The PDK used here is IHP SG13G2 with a modified .lib file: the timing, capacitance and power values were changed, while the .lef, .gds and wire RC files are unchanged. All results below are for the modified .lib, and differ from what the original PDK gives.

### config.mk
export PLATFORM = ihp-sg13g2
export DESIGN_NAME = sum_scheduler
export DESIGN_NICKNAME = d
export VERILOG_FILES = /design/src/rtl/sum_scheduler_pkg.sv /design/src/rtl/sum_scheduler_rr_arbiter.sv /design/src/rtl/sum_scheduler.sv
export SDC_FILE = /design/constraint.sdc
export NUM_CORES = 1
export LEC_CHECK = 0
export ABC_AREA = 0
export BUFFER_PORTS_ARGS = -buffer_cell sg13g2_buf_2
export CELL_PAD_IN_SITES_DETAIL_PLACEMENT = 1
export CELL_PAD_IN_SITES_GLOBAL_PLACEMENT = 1
export CORE_MARGIN = 20
export CORE_UTILIZATION = 33
export CTS_BUF_LIST = sg13g2_buf_8
export CTS_CLUSTER_DIAMETER = 60
export DETAILED_ROUTE_END_ITERATION = 7
export GPL_ROUTABILITY_DRIVEN = 0
export LIB_FILES = /design/modified/sg13g2_stdcell_typ_1p20V_25C.lib
export MAX_ROUTING_LAYER = Metal4
export PLACE_DENSITY = 0.81
export SKIP_LAST_GASP = 1
export SYNTH_ARGS = -nofsm -noshare
export SYNTH_HDL_FRONTEND = slang
export SYNTH_SLANG_ARGS = --single-unit
export TNS_END_PERCENT = 10
### constraint.sdc
create_clock -name clk -period 8.45 [get_ports clk]
set_clock_uncertainty 0.2 [all_clocks]
set_input_delay 1.69 -clock clk [delete_from_list [all_inputs] [get_ports clk]]
set_output_delay 1.69 -clock clk [all_outputs]
set_load 0.1 [all_outputs]
### src/rtl/sum_scheduler_pkg.sv
// Shared types and helpers for the bit-serial adder scheduler.
package sum_scheduler_pkg;

    // Operation requested by a client; encodes which adder operand is negated.
    typedef enum logic [1:0] {
        OP_ADD    = 2'd0,
        OP_SUB_AB = 2'd1,
        OP_SUB_BA = 2'd2,
        OP_NEG    = 2'd3
    } op_t;

    // Frame FSM: whether the frame currently serializing carries a granted op.
    typedef enum logic {
        IDLE_FRAME = 1'b0,
        OP_FRAME   = 1'b1
    } frame_state_t;

    // Map an op to the adder's {minus_a, minus_b} controls.
    function automatic logic [1:0] op_to_minus(input op_t op);
        logic [1:0] m;
        case (op)
            OP_ADD:    m = 2'b00;
            OP_SUB_AB: m = 2'b01;
            OP_SUB_BA: m = 2'b10;
            default:   m = 2'b11;
        endcase
        return m;
    endfunction

endpackage

### src/rtl/sum_scheduler_rr_arbiter.sv
// Round-robin arbiter: combinational one-hot grant starting at a registered
// pointer; the pointer moves past the winner only when advance_i is strobed.
module rr_arbiter
    import sum_scheduler_pkg::*;
#(
    parameter int N = 4
) (
    input  logic                 clk,
    input  logic                 rst,
    input  logic [N-1:0]         req_i,
    input  logic                 advance_i,
    output logic [N-1:0]         grant_o,
    output logic [$clog2(N)-1:0] grant_idx_o,
    output logic                 any_o
);

    localparam int IW = $clog2(N);
    localparam logic [IW:0] N_W = (IW+1)'(N);

    logic [IW-1:0] ptr_q, ptr_d;
    logic [IW:0]   cand;
    logic          found;

    // Search requests starting at the pointer, wrapping modulo N.
    always_comb begin
        found       = 1'b0;
        grant_idx_o = '0;
        grant_o     = '0;
        cand        = '0;
        for (int off = 0; off < N; off++) begin
            cand = {1'b0, ptr_q} + (IW+1)'(off);
            if (cand >= N_W) begin
                cand = cand - N_W;
            end
            if (!found && req_i[cand[IW-1:0]]) begin
                found       = 1'b1;
                grant_idx_o = cand[IW-1:0];
            end
        end
        if (found) begin
            grant_o[grant_idx_o] = 1'b1;
        end
        any_o = found;
    end

    // Next pointer: one past the winner on an accepted advance.
    always_comb begin
        ptr_d = ptr_q;
        if (advance_i && found) begin
            ptr_d = (grant_idx_o == IW'(N - 1)) ? '0 : grant_idx_o + IW'(1);
        end
    end

    // Pointer register.
    always_ff @(posedge clk or posedge rst) begin
        if (rst) begin
            ptr_q <= '0;
        end else begin
            ptr_q <= ptr_d;
        end
    end

endmodule

### src/rtl/sum_scheduler.sv
// Sequencer for the shared bit-serial adder: produces bclk/lrclk framing,
// grants one adder frame per accepted request, serializes operands MSB first
// and returns the adder's parallel result to the requester one frame later.
module sum_scheduler
    import sum_scheduler_pkg::*;
#(
    parameter int W          = 32,
    parameter int N_REQ      = 4,
    parameter int CLK_DIV    = 2,
    parameter int FRAME_BITS = 34
) (
    input  logic                     clk,
    input  logic                     rst,
    input  logic [N_REQ-1:0]         req_valid,
    output logic [N_REQ-1:0]         req_ready,
    input  logic [2*N_REQ-1:0]       req_op,
    input  logic [W*N_REQ-1:0]       req_a,
    input  logic [W*N_REQ-1:0]       req_b,
    output logic                     bclk,
    output logic                     lrclk,
    output logic                     ser_a,
    output logic                     ser_b,
    output logic                     minus_a,
    output logic                     minus_b,
    input  logic [W-1:0]             sum_p,
    output logic                     rsp_valid,
    output logic [$clog2(N_REQ)-1:0] rsp_id,
    output logic [W-1:0]             rsp_data,
    output frame_state_t             frame_state
);

    localparam int IDW = $clog2(N_REQ);
    localparam int DW  = $clog2(CLK_DIV);
    localparam int SW  = $clog2(FRAME_BITS);

    // Frame must hold the W data bits plus the marker slot and result slot.
    if (FRAME_BITS < W + 2) begin : g_bad_frame
        $error("FRAME_BITS must be at least W+2");
    end
    if (CLK_DIV < 2) begin : g_bad_div
        $error("CLK_DIV must be at least 2");
    end
    if (N_REQ < 2) begin : g_bad_nreq
        $error("N_REQ must be at least 2");
    end

    // Handshake: a request is consumed on the clk where req_valid[i] and
    // req_ready[i] are both high; req_ready is a single-clk pulse issued only
    // on the frame-start clk, and operands are sampled on that same edge.

    logic [DW-1:0]   div_q, div_d;
    logic            bclk_q, bclk_d, bclk_fall;
    logic [SW-1:0]   slot_q, slot_d;
    logic            lrclk_q;
    logic            at_f0, at_f2, at_ser;

    frame_state_t    state_q, state_d;
    logic            op_frame;

    logic [N_REQ-1:0] arb_grant;
    logic [IDW-1:0]   arb_idx;
    logic             arb_any;

    logic [W-1:0]     sel_a, sel_b;
    op_t              sel_op;

    logic [N_REQ-1:0] ready_q;
    logic [W-1:0]     a_sh_q, b_sh_q;
    logic             ser_a_q, ser_b_q;
    logic             minus_a_q, minus_b_q;
    logic [IDW-1:0]   fly_id_q, pend_id_q;
    logic             pend_valid_q;
    logic             rsp_valid_q;
    logic [IDW-1:0]   rsp_id_q;
    logic [W-1:0]     rsp_data_q;

    // Bit-clock divider and slot counter next state; slot advances on bclk fall.
    always_comb begin
        div_d     = div_q + DW'(1);
        bclk_d    = bclk_q;
        bclk_fall = 1'b0;
        if (div_q == DW'(CLK_DIV - 1)) begin
            div_d     = '0;
            bclk_d    = ~bclk_q;
            bclk_fall = bclk_q;
        end
        slot_d = slot_q;
        if (bclk_fall) begin
            slot_d = (slot_q == SW'(FRAME_BITS - 1)) ? '0 : slot_q + SW'(1);
        end
        at_f0  = bclk_fall && (slot_q == '0);
        at_f2  = bclk_fall && (slot_q == SW'(2));
        at_ser = bclk_fall && (slot_q != '0) && (slot_q <= SW'(W));
    end

    // Timing registers: divider, bclk, slot index, frame marker.
    always_ff @(posedge clk or posedge rst) begin
        if (rst) begin
            div_q   <= '0;
            bclk_q  <= 1'b0;
            slot_q  <= '0;
            lrclk_q <= 1'b0;
        end else begin
            div_q  <= div_d;
            bclk_q <= bclk_d;
            slot_q <= slot_d;
            if (at_f0) begin
                lrclk_q <= ~lrclk_q;
            end
        end
    end

    rr_arbiter #(
        .N (N_REQ)
    ) u_arb (
        .clk         (clk),
        .rst         (rst),
        .req_i       (req_valid),
        .advance_i   (at_f0),
        .grant_o     (arb_grant),
        .grant_idx_o (arb_idx),
        .any_o       (arb_any)
    );

    // Operand/op mux for the current arbitration winner.
    always_comb begin
        sel_a  = '0;
        sel_b  = '0;
        sel_op = OP_ADD;
        for (int i = 0; i < N_REQ; i++) begin
            if (arb_idx == IDW'(i)) begin
                sel_a  = req_a[i*W +: W];
                sel_b  = req_b[i*W +: W];
                sel_op = op_t'(req_op[2*i +: 2]);
            end
        end
    end

    // Frame FSM state register.
    always_ff @(posedge clk or posedge rst) begin
        if (rst) begin
            state_q <= IDLE_FRAME;
        end else begin
            state_q <= state_d;
        end
    end

    // Frame FSM next state: decided once per frame at frame start.
    always_comb begin
        state_d = state_q;
        if (at_f0) begin
            state_d = arb_any ? OP_FRAME : IDLE_FRAME;
        end
    end

    // Frame FSM outputs.
    always_comb begin
        op_frame    = (state_q == OP_FRAME);
        frame_state = state_q;
    end

    // Operand latch, MSB-first shift-out and per-frame minus controls.
    always_ff @(posedge clk or posedge rst) begin
        if (rst) begin
            ready_q   <= '0;
            a_sh_q    <= '0;
            b_sh_q    <= '0;
            ser_a_q   <= 1'b0;
            ser_b_q   <= 1'b0;
            minus_a_q <= 1'b0;
            minus_b_q <= 1'b0;
        end else begin
            ready_q <= at_f0 ? arb_grant : '0;
            if (at_f0) begin
                a_sh_q                 <= arb_any ? sel_a : '0;
                b_sh_q                 <= arb_any ? sel_b : '0;
                ser_a_q                <= 1'b0;
                ser_b_q                <= 1'b0;
                {minus_a_q, minus_b_q} <= arb_any ? op_to_minus(sel_op) : 2'b00;
            end else if (at_ser) begin
                ser_a_q <= a_sh_q[W-1];
                ser_b_q <= b_sh_q[W-1];
                a_sh_q  <= {a_sh_q[W-2:0], 1'b0};
                b_sh_q  <= {b_sh_q[W-2:0], 1'b0};
            end else if (bclk_fall) begin
                ser_a_q <= 1'b0;
                ser_b_q <= 1'b0;
            end
        end
    end

    // Tag pipeline: serializing id moves to pending at frame start; the
    // pending result is returned at slot 2 of the following frame.
    always_ff @(posedge clk or posedge rst) begin
        if (rst) begin
            fly_id_q     <= '0;
            pend_id_q    <= '0;
            pend_valid_q <= 1'b0;
            rsp_valid_q  <= 1'b0;
            rsp_id_q     <= '0;
            rsp_data_q   <= '0;
        end else begin
            rsp_valid_q <= at_f2 && pend_valid_q;
            if (at_f0) begin
                fly_id_q     <= arb_idx;
                pend_id_q    <= fly_id_q;
                pend_valid_q <= op_frame;
            end else if (at_f2) begin
                pend_valid_q <= 1'b0;
            end
            if (at_f2 && pend_valid_q) begin
                rsp_id_q   <= pend_id_q;
                rsp_data_q <= sum_p;
            end
        end
    end

    assign req_ready = ready_q;
    assign bclk      = bclk_q;
    assign lrclk     = lrclk_q;
    assign ser_a     = ser_a_q;
    assign ser_b     = ser_b_q;
    assign minus_a   = minus_a_q;
    assign minus_b   = minus_b_q;
    assign rsp_valid = rsp_valid_q;
    assign rsp_id    = rsp_id_q;
    assign rsp_data  = rsp_data_q;

endmodule

### ihp-sg13g2_excerpts/config.mk
# From ihp-sg13g2/config.mk (excerpt)
# The design's config.mk overrides what is set with ?=.
export DONT_USE_CELLS += \
sg13g2_lgcp_1 \
sg13g2_sighold \
sg13g2_slgcp_1 \
sg13g2_dfrbp_2
export CORE_MARGIN ?= 17.5
export PLACE_DENSITY ?= 0.65
export MIN_ROUTING_LAYER    ?= Metal2
export MAX_ROUTING_LAYER    ?= Metal5
### ihp-sg13g2_excerpts/tech.lef
# From ihp-sg13g2/lef/sg13g2_tech.lef (excerpt)
LAYER Metal2
  TYPE ROUTING ;
  DIRECTION VERTICAL ;
  PITCH 0.48 ;
  WIDTH 0.20 ;
END Metal2
LAYER Metal3
  TYPE ROUTING ;
  DIRECTION HORIZONTAL ;
  PITCH 0.42 ;
  WIDTH 0.20 ;
END Metal3
LAYER Metal4
  TYPE ROUTING ;
  DIRECTION VERTICAL ;
  PITCH 0.48 ;
  WIDTH 0.20 ;
END Metal4
LAYER Metal5
  TYPE ROUTING ;
  DIRECTION HORIZONTAL ;
  PITCH 0.42 ;
  WIDTH 0.20 ;
END Metal5
# From ihp-sg13g2/lef/sg13g2_stdcell.lef (excerpt)
SITE CoreSite
  CLASS CORE ;
  SIZE 0.48 BY 3.78 ;
END CoreSite
### ihp-sg13g2_excerpts/setRC.tcl
# From ihp-sg13g2/setRC.tcl (excerpt)
# kohm/um and pF/um, for estimates until the routed wires are extracted.
set_layer_rc -layer Metal2 -resistance 2.53519E-03 -capacitance 1.69121E-04
set_layer_rc -layer Metal3 -resistance 1.54329E-03 -capacitance 1.82832E-04
set_layer_rc -layer Metal4 -resistance 6.31424E-04 -capacitance 1.66454E-04
set_layer_rc -layer Metal5 -resistance 6.84051E-04 -capacitance 8.57431E-05
set_wire_rc -signal -resistance 2.07259E-03 -capacitance 1.73072E-04
set_wire_rc -clock -resistance 2.48603E-03 -capacitance 1.44812E-04
### ihp-sg13g2_excerpts/modified/cells.lib
/* Modified .lib (not the original IHP SG13G2 values) */
/* An excerpt, not the whole library; the values are the modified ones that the flow read. Cells:
   for some kinds of gate, the type with the most instances after synthesis of run 1. Some cells of
   the worst setup path after synthesis of run 1 are included. Some of that path's arcs have their
   delay table, with only the index points near the path's slews and loads. Where several tables fit
   an arc's edges, the slowest sets its delay; tables that set no delay on this path are left out.
   The other tables are samples, cut to their first index points. Everything else is left out. */
/* /design/modified/sg13g2_stdcell_typ_1p20V_25C.lib (modified) */
library (sg13g2_stdcell_typ_1p20V_25C) {
  delay_model : table_lookup;
  capacitive_load_unit (1,pf);
  leakage_power_unit : "1pW";
  time_unit : "1ns";
  voltage_unit : "1V";
  input_threshold_pct_fall : 50;
  input_threshold_pct_rise : 50;
  nom_voltage : 1.2;
  output_threshold_pct_fall : 50;
  output_threshold_pct_rise : 50;
  slew_lower_threshold_pct_fall : 20;
  slew_lower_threshold_pct_rise : 20;
  slew_upper_threshold_pct_fall : 80;
  slew_upper_threshold_pct_rise : 80;
  power_lut_template (POWER_7x7ds1) {
    variable_1 : input_transition_time;
    variable_2 : total_output_net_capacitance;
  }
  lu_table_template (TIMING_DELAY_7x7ds1) {
    variable_1 : input_net_transition;
    variable_2 : total_output_net_capacitance;
  }
  power_lut_template (passive_POWER_7x1ds1) {
    variable_1 : input_transition_time;
  }
  cell (sg13g2_a22oi_1) {
    area : 10.8486;
    cell_leakage_power : 156.917;
    pin (Y) {
      direction : "output";
      function : "!((A1*A2)+(B1*B2))";
      timing () {
        related_pin : "B1";
        timing_sense : negative_unate;
        timing_type : combinational;
        when : "(A1 * !A2)";
        cell_rise (TIMING_DELAY_7x7ds1) {
          index_1 ("0.0186, 0.0966");
          index_2 ("0.001, 0.0234");
          values ( \
            "0.0553018, 0.183606", \
            "0.0849658, 0.21847" \
          );
        }
      }
      internal_power () {
        related_pin : "B2";
        rise_power (POWER_7x7ds1) {
          index_1 ("0.0186, 0.0966");
          index_2 ("0.001, 0.0234");
          values ( \
            "0.00270429, 0.00295965", \
            "0.00242755, 0.00272335" \
          );
        }
      }
    }
    pin (A1) {
      direction : "input";
      capacitance : 0.00294843;
    }
    pin (A2) {
      direction : "input";
      capacitance : 0.00294091;
    }
    pin (B1) {
      direction : "input";
      capacitance : 0.00288598;
    }
    pin (B2) {
      direction : "input";
      capacitance : 0.00286462;
    }
  }
  cell (sg13g2_and3_1) {
    area : 12.7008;
    cell_leakage_power : 315.323;
    pin (X) {
      direction : "output";
      function : "(A*B*C)";
      timing () {
        related_pin : "A";
        timing_sense : positive_unate;
        timing_type : combinational;
        cell_rise (TIMING_DELAY_7x7ds1) {
          index_1 ("0.0186, 0.0966");
          index_2 ("0.001, 0.0234, 0.039");
          values ( \
            "0.0728193, 0.134061, 0.169672", \
            "0.098577, 0.160233, 0.196076" \
          );
        }
      }
    }
    pin (A) {
      direction : "input";
      capacitance : 0.00278929;
    }
    pin (B) {
      direction : "input";
      capacitance : 0.00276585;
    }
    pin (C) {
      direction : "input";
      capacitance : 0.00277473;
    }
  }
  cell (sg13g2_buf_1) {
    area : 7.2576;
    cell_leakage_power : 144.515;
    pin (X) {
      direction : "output";
      function : "A";
      timing () {
        related_pin : "A";
        timing_sense : positive_unate;
        timing_type : combinational;
        cell_rise (TIMING_DELAY_7x7ds1) {
          index_1 ("0.0186, 0.0966, 0.174");
          index_2 ("0.001, 0.0234, 0.039");
          values ( \
            "0.0511919, 0.118774, 0.163658", \
            "0.0854635, 0.153705, 0.198661", \
            "0.106902, 0.175902, 0.220773" \
          );
        }
      }
    }
    pin (A) {
      direction : "input";
      capacitance : 0.00239919;
    }
  }
  cell (sg13g2_dfrbpq_1) {
    area : 48.9888;
    cell_leakage_power : 633.04;
    pin (Q) {
      direction : "output";
      function : "IQ";
      timing () {
        related_pin : "CLK";
        timing_sense : non_unate;
        timing_type : rising_edge;
        cell_rise (TIMING_DELAY_7x7ds1) {
          index_1 ("0.0186, 0.0966");
          index_2 ("0.001, 0.0234, 0.039");
          values ( \
            "0.207895, 0.294669, 0.35228", \
            "0.257864, 0.345404, 0.403168" \
          );
        }
      }
    }
    pin (CLK) {
      direction : "input";
      capacitance : 0.00204956;
      internal_power () {
        rise_power (passive_POWER_7x1ds1) {
          index_1 ("0.0186, 0.0966");
          values ( \
            "0.00883744, 0.0085284" \
          );
        }
      }
    }
    pin (D) {
      direction : "input";
      capacitance : 0.00105052;
    }
    pin (RESET_B) {
      direction : "input";
      capacitance : 0.00376413;
    }
    ff (IQ,IQN) {
      clear : "RESET_B'";
      clocked_on : "CLK";
      next_state : "D";
    }
  }
  cell (sg13g2_inv_1) {
    area : 5.4432;
    cell_leakage_power : 110.886;
    pin (Y) {
      direction : "output";
      function : "!(A)";
      timing () {
        related_pin : "A";
        timing_sense : negative_unate;
        timing_type : combinational;
        cell_fall (TIMING_DELAY_7x7ds1) {
          index_1 ("0.0186, 0.0966");
          index_2 ("0.001, 0.0234");
          values ( \
            "0.0228664, 0.0829704", \
            "0.0456368, 0.135527" \
          );
        }
      }
    }
    pin (A) {
      direction : "input";
      capacitance : 0.0029248;
    }
  }
  cell (sg13g2_mux2_1) {
    area : 18.144;
    cell_leakage_power : 413.85;
    pin (X) {
      direction : "output";
      function : "(!S*A0)+(S*A1)";
      timing () {
        related_pin : "A0";
        timing_sense : positive_unate;
        timing_type : combinational;
        cell_fall (TIMING_DELAY_7x7ds1) {
          index_1 ("0.0186, 0.0966");
          index_2 ("0.001, 0.0234");
          values ( \
            "0.12051, 0.212804", \
            "0.159691, 0.253337" \
          );
        }
      }
      timing () {
        related_pin : "S";
        timing_sense : negative_unate;
        timing_type : combinational;
        when : "(A0 * !A1)";
        cell_fall (TIMING_DELAY_7x7ds1) {
          index_1 ("0.0966, 0.174, 0.3294");
          index_2 ("0.001, 0.0234");
          values ( \
            "0.21327, 0.295116", \
            "0.23965, 0.32135", \
            "0.27749, 0.359306" \
          );
        }
      }
    }
    pin (A0) {
      direction : "input";
      capacitance : 0.00197419;
    }
    pin (A1) {
      direction : "input";
      capacitance : 0.00204807;
    }
    pin (S) {
      direction : "input";
      capacitance : 0.00358572;
    }
  }
  cell (sg13g2_nand2_1) {
    area : 7.2576;
    cell_leakage_power : 118.619;
    pin (Y) {
      direction : "output";
      function : "!(A*B)";
      timing () {
        related_pin : "B";
        timing_sense : negative_unate;
        timing_type : combinational;
        cell_fall (TIMING_DELAY_7x7ds1) {
          index_1 ("0.0186, 0.0966");
          index_2 ("0.001, 0.0234");
          values ( \
            "0.0336585, 0.123048", \
            "0.0573066, 0.158458" \
          );
        }
      }
      internal_power () {
        related_pin : "B";
        rise_power (POWER_7x7ds1) {
          index_1 ("0.0186, 0.0966, 0.174");
          index_2 ("0.001, 0.0234");
          values ( \
            "0.00145779, 0.00156805", \
            "0.00134379, 0.00146632", \
            "0.00143073, 0.00142023" \
          );
        }
      }
    }
    pin (A) {
      direction : "input";
      capacitance : 0.00242418;
    }
    pin (B) {
      direction : "input";
      capacitance : 0.00250162;
    }
  }
  cell (sg13g2_nor2_1) {
    area : 7.2576;
    cell_leakage_power : 191.553;
    pin (Y) {
      direction : "output";
      function : "!(A+B)";
      timing () {
        related_pin : "A";
        timing_sense : negative_unate;
        timing_type : combinational;
        cell_rise (TIMING_DELAY_7x7ds1) {
          index_1 ("0.0186, 0.0966, 0.174");
          index_2 ("0.001, 0.0234");
          values ( \
            "0.0432063, 0.178105", \
            "0.0675789, 0.210161", \
            "0.080822, 0.238132" \
          );
        }
      }
    }
    pin (A) {
      direction : "input";
      capacitance : 0.00228051;
    }
    pin (B) {
      direction : "input";
      capacitance : 0.00218929;
    }
  }
  cell (sg13g2_o21ai_1) {
    area : 9.072;
    cell_leakage_power : 233.018;
    pin (Y) {
      direction : "output";
      function : "!((A1+A2)*B1)";
      timing () {
        related_pin : "A1";
        timing_sense : negative_unate;
        timing_type : combinational;
        cell_rise (TIMING_DELAY_7x7ds1) {
          index_1 ("0.0186, 0.0966");
          index_2 ("0.001, 0.0234");
          values ( \
            "0.070852, 0.237045", \
            "0.101069, 0.271394" \
          );
        }
      }
    }
    pin (A1) {
      direction : "input";
      capacitance : 0.00289953;
    }
    pin (A2) {
      direction : "input";
      capacitance : 0.00287292;
    }
    pin (B1) {
      direction : "input";
      capacitance : 0.00276028;
    }
  }
  cell (sg13g2_or3_1) {
    area : 12.7008;
    cell_leakage_power : 135.335;
    pin (X) {
      direction : "output";
      function : "(A+B+C)";
      timing () {
        related_pin : "A";
        timing_sense : positive_unate;
        timing_type : combinational;
        cell_rise (TIMING_DELAY_7x7ds1) {
          index_1 ("0.0186, 0.0966, 0.174");
          index_2 ("0.001, 0.0234, 0.039");
          values ( \
            "0.0794044, 0.162602, 0.216366", \
            "0.129694, 0.213377, 0.267091", \
            "0.163884, 0.24891, 0.302578" \
          );
        }
      }
    }
    pin (A) {
      direction : "input";
      capacitance : 0.00204944;
    }
    pin (B) {
      direction : "input";
      capacitance : 0.00199683;
    }
    pin (C) {
      direction : "input";
      capacitance : 0.00189843;
    }
  }
  cell (sg13g2_xnor2_1) {
    area : 14.5152;
    cell_leakage_power : 262.935;
    pin (Y) {
      direction : "output";
      function : "!(A^B)";
      timing () {
        related_pin : "A";
        timing_sense : non_unate;
        timing_type : combinational;
        cell_rise (TIMING_DELAY_7x7ds1) {
          index_1 ("0.0186, 0.0966, 0.174");
          index_2 ("0.001, 0.0234, 0.039");
          values ( \
            "0.069627, 0.238611, 0.353724", \
            "0.10488, 0.279786, 0.395365", \
            "0.12678, 0.31535, 0.431927" \
          );
        }
      }
    }
    pin (A) {
      direction : "input";
      capacitance : 0.00584666;
    }
    pin (B) {
      direction : "input";
      capacitance : 0.00529184;
    }
  }
}
The following results are with the modified .lib, not the original.
Yosys cells after proc, flatten, opt, wreduce, memory -nomap -nowiden
Cells that the tools add are included.
{"block": "word_totals", "reg_bits": 124, "latch_bits": 0, "ramBits": 0, "rom_bits": 0, "input_bits": 302, "out_inout_bits": 46, "word_cells": 125, "memories": 0}
{"block": "classes", "addsub": 10, "n_mul": 0, "div_mod_pow": 0, "order_cmp": 11, "eq_ne": 7, "n_shift": 0, "n_mux": 56, "bitwise": 2, "reduce_logical": 20}
{"cell": "$mux W32", "count": 14}
{"cell": "$mux W2", "count": 14}
{"cell": "$mux W1", "count": 19}
{"cell": "$lt A2 B3 Y1 const B", "count": 5}
{"cell": "$logic_and A1 B1 Y1", "count": 10}
{"cell": "$ge A3 B3 Y1 const B", "count": 3}
{"cell": "$bmux W1 S2", "count": 4}
{"cell": "$mux W4", "count": 2}
{"cell": "$sub A2 B1 Y2 const B", "count": 4}
{"cell": "$add A2 B2 Y3 const B", "count": 2}
{"cell": "$add A6 B1 Y6 const B", "count": 1}
{"cell": "$eq A2 B2 Y1 const B", "count": 3}
{"cell": "$eq A6 B2 Y1 const B", "count": 1}
{"cell": "$eq A6 B6 Y1 const B", "count": 1}
{"cell": "$le A6 B6 Y1 const B", "count": 1}
{"cell": "$logic_not A6 Y1", "count": 1}
{"cell": "$mux W6", "count": 1}
{"cell": "$pmux W2 S3", "count": 1}
{"cell": "$reduce_bool A6 Y1", "count": 1}
{"cell": "$eq A2 B1 Y1 const B", "count": 2}
{"cell": "$logic_not A2 Y1", "count": 2}
{"cell": "$reduce_bool A2 Y1", "count": 2}
{"cell": "$add A2 B1 Y3 const B", "count": 1}
{"cell": "$ge A2 B3 Y1 const B", "count": 1}
{"cell": "7 further kinds", "count": 10}

Longest topological paths before layout
Gate-level depths: netlist of run 1.
{"block": "depth", "depth_word": 22, "ltp_mapped": 10, "mapped_depth_nobuf": 6}

Modules after synthesis
Synthesis of run 1 repeated with hierarchy kept, for this count alone.
{"block": "hier_totals", "cells_unflattened": 557, "area_unflattened_um2": 12536.9}
{"mod": "sum_scheduler", "instances": 1, "cells_each": 528, "area_each_um2": 12194.0, "seq_area_each_um2": 5976.6}
{"mod": "rr_arbiter", "instances": 1, "cells_each": 29, "area_each_um2": 342.9, "seq_area_each_um2": 98.0}

Worst setup path before layout of run 1
No wires, ideal clock.
{"block": "synth_path", "path_type": "input-to-reg", "start": "in req_valid[1]", "end": "reg minus_a_q (netlist: minus_a)", "setup_time_ns": 0.161, "t_arrival_ns": 2.640, "required_ns": 8.089, "path_slack_ns": 5.449, "stages": 8, "path_cell_list": "inv_1 mux2_1 a221oi_1 buf_1 buf_1 mux2_1 a22oi_1 nand2_1"}
{"block": "synth_between", "elab_chain_len": 20, "elab_cells_between_ends": 35, "cone_classes": "5 x eq/ne; 22 x mux; 8 x reduce/logical"}
{"element": "from (decl)", "line": "sum_scheduler.sv:14", "text": "input logic [N_REQ-1:0] req_valid,"}
{"element": "$bmux W1 S2", "line": "sum_scheduler_rr_arbiter.sv:35", "text": "if (!found && req_i[cand[IW-1:0]]) begin"}
{"element": "$mux W1 (implied by the code)", "line": "sum_scheduler_rr_arbiter.sv:35"}
{"element": "$mux W1", "line": "sum_scheduler_rr_arbiter.sv:35"}
{"element": "$logic_not A1 Y1", "line": "sum_scheduler_rr_arbiter.sv:35"}
{"element": "$logic_and A1 B1 Y1", "line": "sum_scheduler_rr_arbiter.sv:35"}
{"element": "$mux W1", "line": "sum_scheduler_rr_arbiter.sv:35"}
{"element": "$logic_not A1 Y1", "line": "sum_scheduler_rr_arbiter.sv:35"}
{"element": "$logic_and A1 B1 Y1", "line": "sum_scheduler_rr_arbiter.sv:35"}
{"element": "$mux W1", "line": "sum_scheduler_rr_arbiter.sv:35"}
{"element": "$logic_not A1 Y1", "line": "sum_scheduler_rr_arbiter.sv:35"}
{"element": "$logic_and A1 B1 Y1", "line": "sum_scheduler_rr_arbiter.sv:35"}
{"element": "$mux W2", "line": "sum_scheduler_rr_arbiter.sv:35"}
{"element": "$logic_not A2 Y1", "line": "sum_scheduler.sv:131", "text": "if (arb_idx == IDW'(i)) begin"}
{"element": "$mux W2 (4 in series)", "line": "sum_scheduler.sv:131"}
{"element": "$eq A2 B2 Y1 (tied with other cells)", "line": "sum_scheduler_pkg.sv:21", "text": "case (op)"}
{"element": "$pmux W2 S3", "line": "sum_scheduler_pkg.sv:21"}
{"element": "$mux W2 (*)", "line": "sum_scheduler.sv:179", "text": "{minus_a_q, minus_b_q} <= arb_any ? op_to_minus(sel_op) : 2'b00;"}
{"element": "to (signal assigned)", "line": "sum_scheduler.sv:179"}
{"element": "to (decl)", "line": "sum_scheduler.sv:70", "text": "logic minus_a_q, minus_b_q;"}
Mark *: on every way between the ends. The rest lies on a longest branch, timed or not. The select of a mux whose other input is x is not followed.
A chain may end at the register's enable or synchronous reset.

Worst setup path in the final report of run 1
{"block": "layout_path", "start": "in req_valid[1]", "end": "reg a_sh_q[4]"}
{"block": "layout_between", "elab_chain_len": 19, "elab_cells_between_ends": 32, "cone_classes": "3 x eq/ne; 22 x mux; 7 x reduce/logical"}
{"element": "$bmux W1 S2", "line": "sum_scheduler_rr_arbiter.sv:35"}
{"element": "$mux W1 (implied by the code)", "line": "sum_scheduler_rr_arbiter.sv:35"}
{"element": "$mux W1", "line": "sum_scheduler_rr_arbiter.sv:35"}
{"element": "$logic_not A1 Y1", "line": "sum_scheduler_rr_arbiter.sv:35"}
{"element": "$logic_and A1 B1 Y1", "line": "sum_scheduler_rr_arbiter.sv:35"}
{"element": "$mux W1", "line": "sum_scheduler_rr_arbiter.sv:35"}
{"element": "$logic_not A1 Y1", "line": "sum_scheduler_rr_arbiter.sv:35"}
{"element": "$logic_and A1 B1 Y1", "line": "sum_scheduler_rr_arbiter.sv:35"}
{"element": "$mux W1", "line": "sum_scheduler_rr_arbiter.sv:35"}
{"element": "$logic_not A1 Y1", "line": "sum_scheduler_rr_arbiter.sv:35"}
{"element": "$logic_and A1 B1 Y1", "line": "sum_scheduler_rr_arbiter.sv:35"}
{"element": "$mux W2", "line": "sum_scheduler_rr_arbiter.sv:35"}
{"element": "$logic_not A2 Y1", "line": "sum_scheduler.sv:131"}
{"element": "$mux W32 (4 in series)", "line": "sum_scheduler.sv:131"}
{"element": "$mux W32 (*)", "line": "sum_scheduler.sv:175", "text": "a_sh_q <= arb_any ? sel_a : '0;"}
{"element": "$mux W32 (*)", "line": "sum_scheduler.sv:174", "text": "if (at_f0) begin"}
{"element": "to (signal assigned)", "line": "sum_scheduler.sv:175"}
{"element": "to (signal assigned)", "line": "sum_scheduler.sv:183", "text": "a_sh_q <= {a_sh_q[W-2:0], 1'b0};"}
{"element": "to (decl)", "line": "sum_scheduler.sv:68", "text": "logic [W-1:0] a_sh_q, b_sh_q;"}
Marks and branches as above.

The excerpt's cells in the synthesized netlist of run 1
{"cell": "nand2_1", "count": 141, "area_um2": 1023.3}
{"cell": "a22oi_1", "count": 126, "area_um2": 1366.9}
{"cell": "dfrbpq_1", "count": 124, "area_um2": 6074.6}
{"cell": "o21ai_1", "count": 64, "area_um2": 580.6}
{"cell": "buf_1", "count": 61, "area_um2": 442.7}
{"cell": "or3_1", "count": 60, "area_um2": 762.0}
{"cell": "mux2_1", "count": 47, "area_um2": 852.8}
{"cell": "nor2_1", "count": 7, "area_um2": 50.8}
{"cell": "inv_1", "count": 7, "area_um2": 38.1}
{"cell": "xnor2_1", "count": 6, "area_um2": 87.1}
{"cell": "and3_1", "count": 2, "area_um2": 25.4}
{"cell": "other types (21)", "count": 327, "area_um2": 3536.3}
{"cell": "all cells", "count": 972, "area_um2": 14840.7}

Worst setup path after synthesis of run 1, arc by arc
No wires, ideal clock.
{"block": "synth_launch", "path_type": "input-to-reg", "input_arrival_ns": 1.6900}
{"cell": "inv_1", "pins": "A -> Y", "edges": "rise -> fall", "input_transition_ns": 0.0000, "fanout": 3, "output_load_pF": 0.0073, "arc_delay_ns": 0.0323}
{"cell": "mux2_1", "pins": "A0 -> X", "edges": "fall -> fall", "input_transition_ns": 0.0288, "fanout": 1, "output_load_pF": 0.0028, "arc_delay_ns": 0.1331}
{"cell": "a221oi_1", "pins": "A2 -> Y", "edges": "fall -> rise", "input_transition_ns": 0.0434, "fanout": 1, "output_load_pF": 0.0024, "arc_delay_ns": 0.1368}
{"cell": "buf_1", "pins": "A -> X", "edges": "rise -> rise", "input_transition_ns": 0.0978, "fanout": 4, "output_load_pF": 0.0106, "arc_delay_ns": 0.1149}
{"cell": "buf_1", "pins": "A -> X", "edges": "rise -> rise", "input_transition_ns": 0.0564, "fanout": 10, "output_load_pF": 0.0357, "arc_delay_ns": 0.1712}
{"cell": "mux2_1", "pins": "S -> X", "edges": "rise -> fall", "input_transition_ns": 0.1581, "fanout": 1, "output_load_pF": 0.0028, "arc_delay_ns": 0.2406}
{"cell": "a22oi_1", "pins": "B1 -> Y", "edges": "fall -> rise", "input_transition_ns": 0.0423, "fanout": 1, "output_load_pF": 0.0026, "arc_delay_ns": 0.0736}
{"cell": "nand2_1", "pins": "B -> Y", "edges": "rise -> fall", "input_transition_ns": 0.0636, "fanout": 1, "output_load_pF": 0.0011, "arc_delay_ns": 0.0476}
{"block": "synth_capture", "t_arrival_ns": 2.6400, "required_ns": 8.0888, "path_slack_ns": 5.4488}

The following results are with the modified .lib, not the original.
==> results of run 1 <==
-- registers in the layout, summed over array words and instances, names as in the netlist --
name	flops
lrclk	1
rsp_data	32
div_q	1
minus_a	1
ser_b	1
pend_id_q	2
frame_state	1
rsp_id	2
ser_a	1
fly_id_q	2
minus_b	1
pend_valid_q	1
slot_q	6
rsp_valid	1
b_sh_q	32
bclk	1
req_ready	4
a_sh_q	32
u_arb.ptr_q	2
-- Yosys cell counts (all sizes together), types with 3 or more instances --
library cell,instances,area [um^2]
inv,7,38.1
nor2,10,83.5
nand2,141,1020
nand2b,3,32.7
o21ai,64,581
buf,102,1280
a21o,10,127
xnor2,6,87.1
a21oi,125,1130
dfrbpq,124,6070
or3,60,762
nor3,3,41.7
a22oi,126,1370
and3,3,38.1
or4,3,43.5
mux2,47,853
nand3,127,1150
-- cell families after synthesis --
family / synth area share
mux: 0.0575
buf+inv: 0.0889
compound gates: 0.217
simple gates: 0.219
flops: 0.409
xor+xnor: 0.00782
-- path summary, 6_finish.rpt --
kind | depth (start not counted) | slack [ns] | end | start
max | 11 | 4.74 | a_sh_q[4]$_DFFE_PP0P_ | req_valid[1]
min in group asynchronous | 2 | 1.53 | rsp_data[6]$_DFFE_PP0P_ | rst
max reg2reg | 9 | 5.86 | a_sh_q[4]$_DFFE_PP0P_ | u_arb.ptr_q[1]$_DFFE_PP0P_
max in group asynchronous | 6 | 5.56 | a_sh_q[27]$_DFFE_PP0P_ | rst
min | 2 | 0.15 | ser_b$_DFFE_PP0P_ | ser_b$_DFFE_PP0P_
min reg2reg | 2 | 0.15 | ser_b$_DFFE_PP0P_ | ser_b$_DFFE_PP0P_
-- per-stage QoR --
step | instance area [um^2] | std cells | total power, W | utilization | setup slack (ns)
3_3_place_gp | 17800 | 1370 | 0.000992 | 0.405 | 4.50
5_1_grt | 19000 | 1423 | 0.00174 | 0.432 | 4.53
2_1_floorplan | 14800 | 972 | 0.000888 | - | 4.36
3_5_place_dp | 17800 | 1370 | 0.00100 | 0.405 | 4.39
4_1_cts | 19000 | 1423 | 0.00168 | 0.432 | 4.74
6_report | 19000 | 1423 | 0.00167 | 0.432 | 4.74
-- layout make-up --
cell class / count / area, um^2 / share of cell area
Clock inverter: 4 / 21.8 / 0.00115
Multi-Input combinational cell: 739 / 7450 / 0.392
Clock buffer: 49 / 1160 / 0.0608
Timing Repair Buffer: 500 / 4260 / 0.224
Inverter: 7 / 38.1 / 0.00201
Sequential cell: 124 / 6070 / 0.320
-- where the power goes --
| group | switching [W] | internal [W] |
|---|---|---|
| registers | 0.0000309 | 0.000682 |
| clock network | 0.000194 | 0.000471 |
| logic | 0.000168 | 0.000120 |
| total | 0.000393 | 0.00127 |
-- worst min-delay path, stage by stage (launching register included) --
cell and delay (ns):
sg13g2_dfrbpq_1 0.23, sg13g2_nand2_1 0.04, sg13g2_o21ai_1 0.04
-- layer usage --
layer,track usage,vias up
Metal2,0.220,4240
Metal5,-,-
Metal3,0.166,114
Metal4,0.000949,0
Metal1,-,4566
==> reports/metrics.yaml, run 1 <==
die:
  placement_rows: 55
  total_i_o_pin_count: 348
  nWellTaps: 0
  fp.dieArea_um2: 63600
  die_width_um: 252
  fp.dieH_um: 252
  core_region_area_um2: 44000
  start_util: 0.337
timing:
  fanout_violations: 1
  min_period_over_period: 0.439
  max_slew.worst_pin.slew_ns: 0.394
  timing.setup.tns_ns: 0
  grt_setup_unrepaired: "no"
  max_slew_vio_count: 0
  finalCriticalPeriod_ns: 3.71
  holdWs_ns: 0.153
  setup_viol: 0
  maxSlewHeadroom: 0.843
  maxClockFrequency_mhz: 270
  timing.final.hold_violations: 0
worst_setup_path:
  crit_path_max_incr_delay_ns: 0.36
  crit_required_ns: 8.41
  cp_cell_sequence: "buf_2 > inv_1 > mux2_1 > a221oi_1 > or2_1 > buf_1 > buf_1 > buf_1 > buf_1 > a21oi_1 > or3_1"
  slowest_stage: "sg13g2_a221oi_1"
  crit_family: "buffers and inverters"
  crit_fanout: 8
  cp-end-kind: "register"
  cp-start-kind: "input pin"
  cp.arrival_ns: 3.66
  crit_type: "input pin to register"
  cp_num_buf_inv: 6
  critical_path.most_common_cell: "sg13g2_buf_1"
drt:
  routed.top_layer: "Metal4"
  wl_metal3_mm: 22.8
  detailedRoute.firstPassIterationCount: 4
  vias_per_cell: 6.27
  metal2Wirelength_mm: 23.2
  drt-initial-drc-count: 385
  via_count: 8920
  drt-wirelength-per-cell_um: 32.8
  post-route-drc-count: 0
  wirelength_mm: 46.6
  ant_nets: 0
  route.metal4.wl_um: 607
layout:
  layout.cells.most_common_list: "347 x sg13g2_buf_2, 153 x sg13g2_buf_1, 141 x sg13g2_nand2_1"
  diodes_inserted: 0
  nets: 1723
  flow.area_growth_from_synthesis_pct: 28.0
  mostFrequentLayoutCell: "sg13g2_buf_2"
  layout.filler_cells: 3201
  drive_above_1_share: 0.283
logic_synthesis:
  synthesis.nets: 1274
  mappedNetlistArea_um2: 14800
  postSynthRegisterBits: 124
  syn-mean-instance-area_um2: 15.3
  synth.lib_cells_used.distinct: 32
  synth-seq-area-share: 0.409
  yosysWarningCount: 1
  synth_ff_type: "sg13g2_dfrbpq_1"
  netlist_instances: 972
global_routing:
  antenna_found_initial: 0
  track_usage: 0.132
  first_global_vias: 9896
  grt_overflow: 0
  grt_first_pass_wirelength_mm: 70.9
  grt_max_degree: 17
placed_design:
  detailed_place_hpwl_mm: 38.7
  placement.io_buffers: 347
clock_network:
  cts_num_sinks: 124
  ctsResizeCount: 0
  clk_latency_ns: 0.31
  ctsHtreeMaxLevel: 5
  clk_transition_reported_paths_ns: 0.02
  hold_buf_count_cts: 0
  clockRootBuffer: "sg13g2_buf_8"
  clk_path_buf_depth: 3
  tritoncts_clock_tree: "done"
  cts_post_setup_buffers_inserted: 0
  cts-buffers-inserted: 49
power:
  power.static_leakage_nw: 2250
  power_density_nw_per_um2: 87.8
  vdd_ir_drop_max_v: 0.00335
status:
  status: "finished with violations"
  violations: "max-fanout violations"
min_path:
  worst_hold_path_type: "register to register"
flow_run:
  max-cap-violations: 0
(Power assumes the default switching activity.)
==> run 2: changes to the inputs <==
--- a/config.mk
+++ b/config.mk
@@ -5,7 +5,7 @@
 export SDC_FILE = /design/constraint.sdc
 export NUM_CORES = 1
 export LEC_CHECK = 0
-export ABC_AREA = 0
+export ABC_AREA = 1
 export BUFFER_PORTS_ARGS = -buffer_cell sg13g2_buf_2
 export CELL_PAD_IN_SITES_DETAIL_PLACEMENT = 1
 export CELL_PAD_IN_SITES_GLOBAL_PLACEMENT = 1
@@ -17,7 +17,7 @@
 export GPL_ROUTABILITY_DRIVEN = 0
 export LIB_FILES = /design/modified/sg13g2_stdcell_typ_1p20V_25C.lib
 export MAX_ROUTING_LAYER = Metal4
-export PLACE_DENSITY = 0.81
+export PLACE_DENSITY = 0.83
 export SKIP_LAST_GASP = 1
 export SYNTH_ARGS = -nofsm -noshare
 export SYNTH_HDL_FRONTEND = slang
==> constraint.sdc (replaced) <==
create_clock -name clk -period 3.9 [get_ports clk]
set_clock_uncertainty 0.2 [all_clocks]
set_input_delay 0.78 -clock clk [delete_from_list [all_inputs] [get_ports clk]]
set_output_delay 0.78 -clock clk [all_outputs]
set_load 0.1 [all_outputs]
The following results are with the modified .lib, not the original.
==> reports/metrics.yaml, run 2 <==
layout:
  diodes_inserted: 0  # unchanged
  layout.cells.most_common_list: "347 x sg13g2_buf_2, 224 x sg13g2_nand2_1, 179 x sg13g2_nor2_1"
  nets: 1937  # +12%
  drive_above_1_share: 0.305  # +0.0216
  flow.area_growth_from_synthesis_pct: 27.9  # about the same
  design_area_um2: 19700  # +3.8%
  final-instance-count-excl-fill: 1637  # +15%
  mostFrequentLayoutCell: "sg13g2_buf_2"
timing:
  setup_viol: 0  # unchanged
  min_period_over_period: 0.658
  grt_setup_unrepaired: "no"
  max_slew_vio_count: 0  # unchanged
  timing.setup.tns_ns: 0  # unchanged
  finalCriticalPeriod_ns: 2.57
  fanout_violations: 1  # unchanged
  maxSlewHeadroom: 0.872  # +0.0288
  maxClockFrequency_mhz: 390
  max_slew.worst_pin.slew_ns: 0.322  # -0.0721 ns
  timing.final.hold_violations: 0  # unchanged
worst_setup_path:
  crit_fanout: 8  # unchanged
  cp-end-kind: "register"
  crit_path_max_incr_delay_ns: 0.34  # -0.02 ns
  slowest_stage: "sg13g2_dfrbpq_1"
  crit_type: "register to register"
  cp-start-kind: "register"
  cp.arrival_ns: 2.52  # -1.14 ns
  worst-r2r-cell-count: 19  # +10
  critical_path.most_common_cell: "sg13g2_buf_1"
  cp_cell_sequence: "buf_1 > nand2_1 > nand2_2 > nand2_2 > and2_1 > nand2_1 > nand3_1 > nand2_2 > buf_1 > buf_1 > buf_1 > buf_1 > buf_1 > nand3_1 > nand2_1 > nor2_1 > nor2_2 > nor2b_1 > nor2_2"
  crit_required_ns: 3.86  # -4.55 ns
power:
  finalPower_w: 0.00369  # +120%
  vdd_ir_drop_max_v: 0.00357  # +6.6%
  power.static_leakage_nw: 2330  # +3.8%
  power_density_nw_per_um2: 187  # +110%
clock_network:
  clockRootBuffer: "sg13g2_buf_8"
  ctsHtreeMaxLevel: 5  # unchanged
  clk_transition_reported_paths_ns: 0.02  # about the same
  ctsResizeCount: 0  # unchanged
  hold_buf_count_cts: 0  # unchanged
  cts_num_sinks: 124  # unchanged
  cts-buffers-inserted: 49  # unchanged
  cts_post_setup_buffers_inserted: 0  # unchanged
  tritoncts_clock_tree: "done"
  clk_path_buf_depth: 3  # unchanged
  clk_latency_ns: 0.32  # about the same
global_routing:
  track_usage: 0.129  # -0.00314
  grt_max_degree: 17  # unchanged
  antenna_found_initial: 0  # unchanged
  global_route.usage.metal2: 0.223  # +0.00311
  use_metal4: 0  # -0.000949
  grt_first_pass_wirelength_mm: 70.6  # -0.42%
  grt_most_used_layer: "Metal2"
  grt_overflow: 0  # unchanged
  first_global_vias: 9908  # +0.12%
  grt_util_metal3: 0.156  # -0.00962
logic_synthesis:
  synthDominantAreaCellType: "sg13g2_dfrbpq_1"
  netlist_instances: 1186  # +22%
  mappedNetlistArea_um2: 15400  # +3.9%
  synth_top_cells_by_area: "sg13g2_dfrbpq_1 39%, sg13g2_nand2_1 11%, sg13g2_nor2_1 8.4%"
  yosysWarningCount: 1  # unchanged
  yosysMostFrequentCell: "sg13g2_nand2_1"
  synthesis.nets: 1488  # +17%
  postSynthRegisterBits: 124  # unchanged
  synth.lib_cells_used.distinct: 31  # -3.1%
  syn-mean-instance-area_um2: 13.0  # -15%
  synth_ff_type: "sg13g2_dfrbpq_1"
  synth.top_cell.area_share: 0.394  # -0.0154
  synth-seq-area-share: 0.394  # -0.0154
  netlist_top_cells_count: "224 x sg13g2_nand2_1, 179 x sg13g2_nor2_1, 124 x sg13g2_dfrbpq_1"
flow_run:
  max-cap-violations: 0  # unchanged
drt:
  drt-initial-drc-count: 337  # -12%
  ant_nets: 0  # unchanged
  post-route-drc-count: 0  # unchanged
  via_count: 8820  # -1.1%
  vias_per_cell: 5.39  # -14%
  detailedRoute.firstPassIterationCount: 4  # unchanged
  wirelength_mm: 47.0  # +0.73%
  drt-wirelength-per-cell_um: 28.7  # -12%
die:
  core_region_area_um2: 45700  # +3.9%
  total_i_o_pin_count: 348  # unchanged
  nWellTaps: 0  # unchanged
  placement_rows: 56  # +1.8%
  fp.dieArea_um2: 65600  # +3.3%
  start_util: 0.337  # about the same
  fp.dieH_um: 256  # +1.6%
  die_width_um: 256  # +1.6%
min_path:
  worst_hold_path_type: "register to register"
  hold-path-cell-count: 1  # -1
placed_design:
  placement.cell_area_um2: 18500  # +4.1%
  placed_cells: 1584  # +16%
  placement.io_buffers: 347  # unchanged
  detailed_place_hpwl_mm: 39.0  # +0.78%
status:
  status: "finished with violations"
  violations: "max-fanout violations"
## run 2: routing by layer
layer	share of wire	wire length, um
Metal5	0	0
Metal4	0.011	498
Metal3	0.47	21900
Metal2	0.52	24500
## run 2: area by class of cell
type	count	area, um^2
inverters	103	588
clock buffers	49	1160
fillers	3461	26000
multi-input cells	883	7820
clock inverters	4	21.8
repair buffers	474	4070
flip-flops and latches	124	6070
## run 2: power by group
| part | switching [W] | internal (W) |
|---|---|---|
| logic | 0.000490 | 0.000310 |
| clock network | 0.000416 | 0.00102 |
| registers | 0.0000276 | 0.00142 |
## run 2: metrics by stage
stage          utilization  hold WS [ns]  setup WS (ns)
5_1_grt              0.431         0.163           1.10
2_1_floorplan            -         0.108          0.723
3_5_place_dp         0.406         0.127           1.03
3_3_place_gp         0.406         0.125           1.13
6_report             0.431         0.132           1.33
4_1_cts              0.431         0.137           1.33
## run 2: worst paths after layout
check | slack (ns) | to | from
max | 1.33 | b_sh_q[16]$_DFFE_PP0P_ | u_arb.ptr_q[0]$_DFFE_PP0P_
min | 0.13 | div_q$_DFF_PP0_ | div_q$_DFF_PP0_
max reg2reg | 1.33 | b_sh_q[16]$_DFFE_PP0P_ | u_arb.ptr_q[0]$_DFFE_PP0P_
min reg2reg | 0.13 | div_q$_DFF_PP0_ | div_q$_DFF_PP0_
max in group asynchronous | 1.92 | a_sh_q[23]$_DFFE_PP0P_ | rst
min in group asynchronous | 0.64 | rsp_data[11]$_DFFE_PP0P_ | rst
## run 2: critical path, delay by kind of cell (launching register included)
kind	cells	cell delay [ns]
DFF	1	0.34
buffers and inverters	6	1.06
and+or+nand+nor	13	0.79
## run 2: cells by family after synthesis
logic type      synth area share
buf+inv                   0.0992
simple gates               0.398
xor+xnor                 0.00471
compound gates            0.0668
mux                       0.0377
flops                      0.394
==> run 3: changes to the inputs <==
==> constraint.sdc (replaced) <==
create_clock -name clk -period 2.5 [get_ports clk]
set_clock_uncertainty 0.2 [all_clocks]
set_input_delay 0.5 -clock clk [delete_from_list [all_inputs] [get_ports clk]]
set_output_delay 0.5 -clock clk [all_outputs]
set_load 0.1 [all_outputs]
The following results are with the modified .lib, not the original.
==> reports/metrics.yaml, run 3 (same netlist as run 2, synthesis figures left out) <==
status:
  status: "finished with violations"
  violations: "max-fanout violations"
worst_setup_path:
  timing.rr.start: "u_arb.ptr_q[0]$_DFFE_PP0P_"
  crit_fanout: 8  # unchanged
  cp-end-kind: "register"
  cp.arrival_ns: 2.27  # -0.25 ns
  reg2reg_to: "a_sh_q[8]$_DFFE_PP0P_"
  crit_required_ns: 2.44  # -1.42 ns
  crit_type: "register to register"
  worst-r2r-cell-count: 17  # -2
  cp-start-kind: "register"
  reg2reg_setup_slack_ns: 0.17  # -1.16 ns
die:
  total_i_o_pin_count: 348  # unchanged
  start_util: 0.337  # unchanged
  fp.dieArea_um2: 65600  # unchanged
  fp.dieH_um: 256  # unchanged
  nWellTaps: 0  # unchanged
  die_width_um: 256  # unchanged
  placement_rows: 56  # unchanged
  core_region_area_um2: 45700  # unchanged
clock_network:
  hold_buf_count_cts: 0  # unchanged
  cts_num_sinks: 124  # unchanged
  ctsResizeCount: 0  # unchanged
  clk_transition_reported_paths_ns: 0.02  # about the same
  cts-buffers-inserted: 49  # unchanged
  cts_post_setup_buffers_inserted: 0  # unchanged
  clk_latency_ns: 0.32  # about the same
  clk_path_buf_depth: 3  # unchanged
  tritoncts_clock_tree: "done"
  ctsHtreeMaxLevel: 5  # unchanged
  clockRootBuffer: "sg13g2_buf_8"
min_path:
  hold-path-cell-count: 1  # unchanged
  min_delay_src: "div_q$_DFF_PP0_"
  worst_hold_path_type: "register to register"
  worstHoldEndpoint: "div_q$_DFF_PP0_"
drt:
  wirelength_mm: 46.8  # -0.36%
  drt-wirelength-per-cell_um: 28.4  # -1.1%
  drt-initial-drc-count: 353  # +4.7%
  route.metal4.wl_um: 329  # -34%
  post-route-drc-count: 0  # unchanged
  ant_nets: 0  # unchanged
  vias_per_cell: 5.39  # about the same
  wl_metal3_mm: 22.4  # +2.0%
  detailedRoute.firstPassIterationCount: 4  # unchanged
  metal2Wirelength_mm: 24.1  # -1.8%
  via_count: 8882  # +0.70%
timing:
  fanout_violations: 1  # unchanged
  finalCriticalPeriod_ns: 2.33  # -0.238 ns
  grt_setup_unrepaired: "yes"
  maxClockFrequency_mhz: 429  # +10%
  max_slew_vio_count: 0  # unchanged
  maxSlewHeadroom: 0.870  # -0.00187
  timing.final.hold_violations: 0  # unchanged
  setup_viol: 0  # unchanged
  min_period_over_period: 0.932  # +0.274
  max_slew.worst_pin.slew_ns: 0.326  # +0.00469 ns
global_routing:
  antenna_found_initial: 0  # unchanged
  track_usage: 0.128  # -0.000872
  grt_overflow: 0  # unchanged
  grt_first_pass_wirelength_mm: 70.0  # -0.79%
  grt_max_degree: 17  # unchanged
  first_global_vias: 9943  # +0.35%
power:
  power_frac_seq: 0.389  # -0.004
  power_density_nw_per_um2: 292  # +56%
  power_frac_comb: 0.223  # +0.006
  power.static_leakage_nw: 2320  # -0.77%
  switchingPower_w: 0.00147  # +58%
  finalPower_w: 0.00581  # +57%
  internal_power_w: 0.00433  # +57%
  pwr-share-clk: 0.388  # -0.002
  switching_share: 0.254  # +0.000516
  vdd_ir_drop_max_v: 0.00442  # +24%
layout:
  mostFrequentLayoutCell: "sg13g2_buf_2"
  final-instance-count-excl-fill: 1649  # +0.73%
  diodes_inserted: 0  # unchanged
  drive_above_1_share: 0.311  # +0.00627
  flow.area_growth_from_synthesis_pct: 29.0
  nets: 1949  # +0.62%
  layout.cells.most_common_list: "354 x sg13g2_buf_2, 224 x sg13g2_nand2_1, 179 x sg13g2_nor2_1"
placed_design:
  placed_cells: 1596  # +0.76%
  placement.io_buffers: 347  # unchanged
  detailed_place_hpwl_mm: 39.3  # +0.82%
flow_run:
  max-cap-violations: 0  # unchanged
## run 3: stage by stage
step	setup slack, ns	area, um^2	setup TNS (ns)	utilization	hold slack [ns]
after floorplan	0.542	15400	0	-	0.108
after global placement	0.254	18700	0	0.409	0.121
after detailed placement	0.164	18700	0	0.409	0.146
after CTS	0.168	19900	0	0.435	0.156
after global routing	-0.0364	19900	-0.0364	0.435	0.155
final	0.171	19900	0	0.435	0.153
## run 3: per-layer routing
metal | up-vias | part of all wire | track usage
Metal1 | 4748 | - | -
Metal2 | 4076 | 0.52 | 0.215
Metal3 | 58 | 0.48 | 0.159
Metal4 | 0 | 0.0070 | 0.000798
Metal5 | - | 0 | -
## run 3: area by class of cell
cell class	instances	area [um^2]
clock inverters	4	21.8
inverters	103	590
flip-flops and latches	124	6070
repair buffers	486	4240
fillers	3481	25800
multi-input cells	883	7820
clock buffers	49	1160
## run 3: worst max-delay path, stage by stage (launching register included)
cell             delay, ns
sg13g2_dfrbpq_1       0.33
sg13g2_buf_1          0.20
sg13g2_nand2_1        0.09
sg13g2_nand2_2        0.06
sg13g2_nand2_2        0.09
sg13g2_and2_1         0.08
sg13g2_nand2_1        0.03
sg13g2_nand3_1        0.09
sg13g2_nand2_2        0.12
sg13g2_buf_1          0.13
sg13g2_nand2_1        0.09
sg13g2_buf_2          0.16
sg13g2_buf_1          0.17
sg13g2_nor2b_1        0.08
sg13g2_nor2_1         0.05
sg13g2_nand2_1        0.03
sg13g2_nand2_1        0.06
sg13g2_a21oi_1        0.08
## run 3: worst max path at each step
| stage | endpoint | start | slack, ns | depth (start not counted) |
|---|---|---|---|---|
| 2_1_floorplan | a_sh_q[0]$_DFFE_PP0P_ | rst | 0.54 | 1 |
| 3_3_place_gp | a_sh_q[3]$_DFFE_PP0P_ | req_valid[3] | 0.25 | 18 |
| 3_5_place_dp | b_sh_q[7]$_DFFE_PP0P_ | req_valid[2] | 0.16 | 18 |
| 4_1_cts | a_sh_q[8]$_DFFE_PP0P_ | u_arb.ptr_q[0]$_DFFE_PP0P_ | 0.17 | 17 |
| 5_1_grt | a_sh_q[8]$_DFFE_PP0P_ | u_arb.ptr_q[0]$_DFFE_PP0P_ | -0.04 | 17 |
| 6_report | a_sh_q[8]$_DFFE_PP0P_ | u_arb.ptr_q[0]$_DFFE_PP0P_ | 0.17 | 17 |
## run 3: power by group through the flow
stage / Clock [W] / Sequential [W] / Combinational [W]
after global routing: 0.00238 / 0.00227 / 0.00145
after floorplan: 0 / 0.00238 / 0.000766
after CTS: 0.00227 / 0.00226 / 0.00131
after global placement: 0 / 0.00227 / 0.00127
final: 0.00225 / 0.00226 / 0.00130
after detailed placement: 0 / 0.00227 / 0.00130
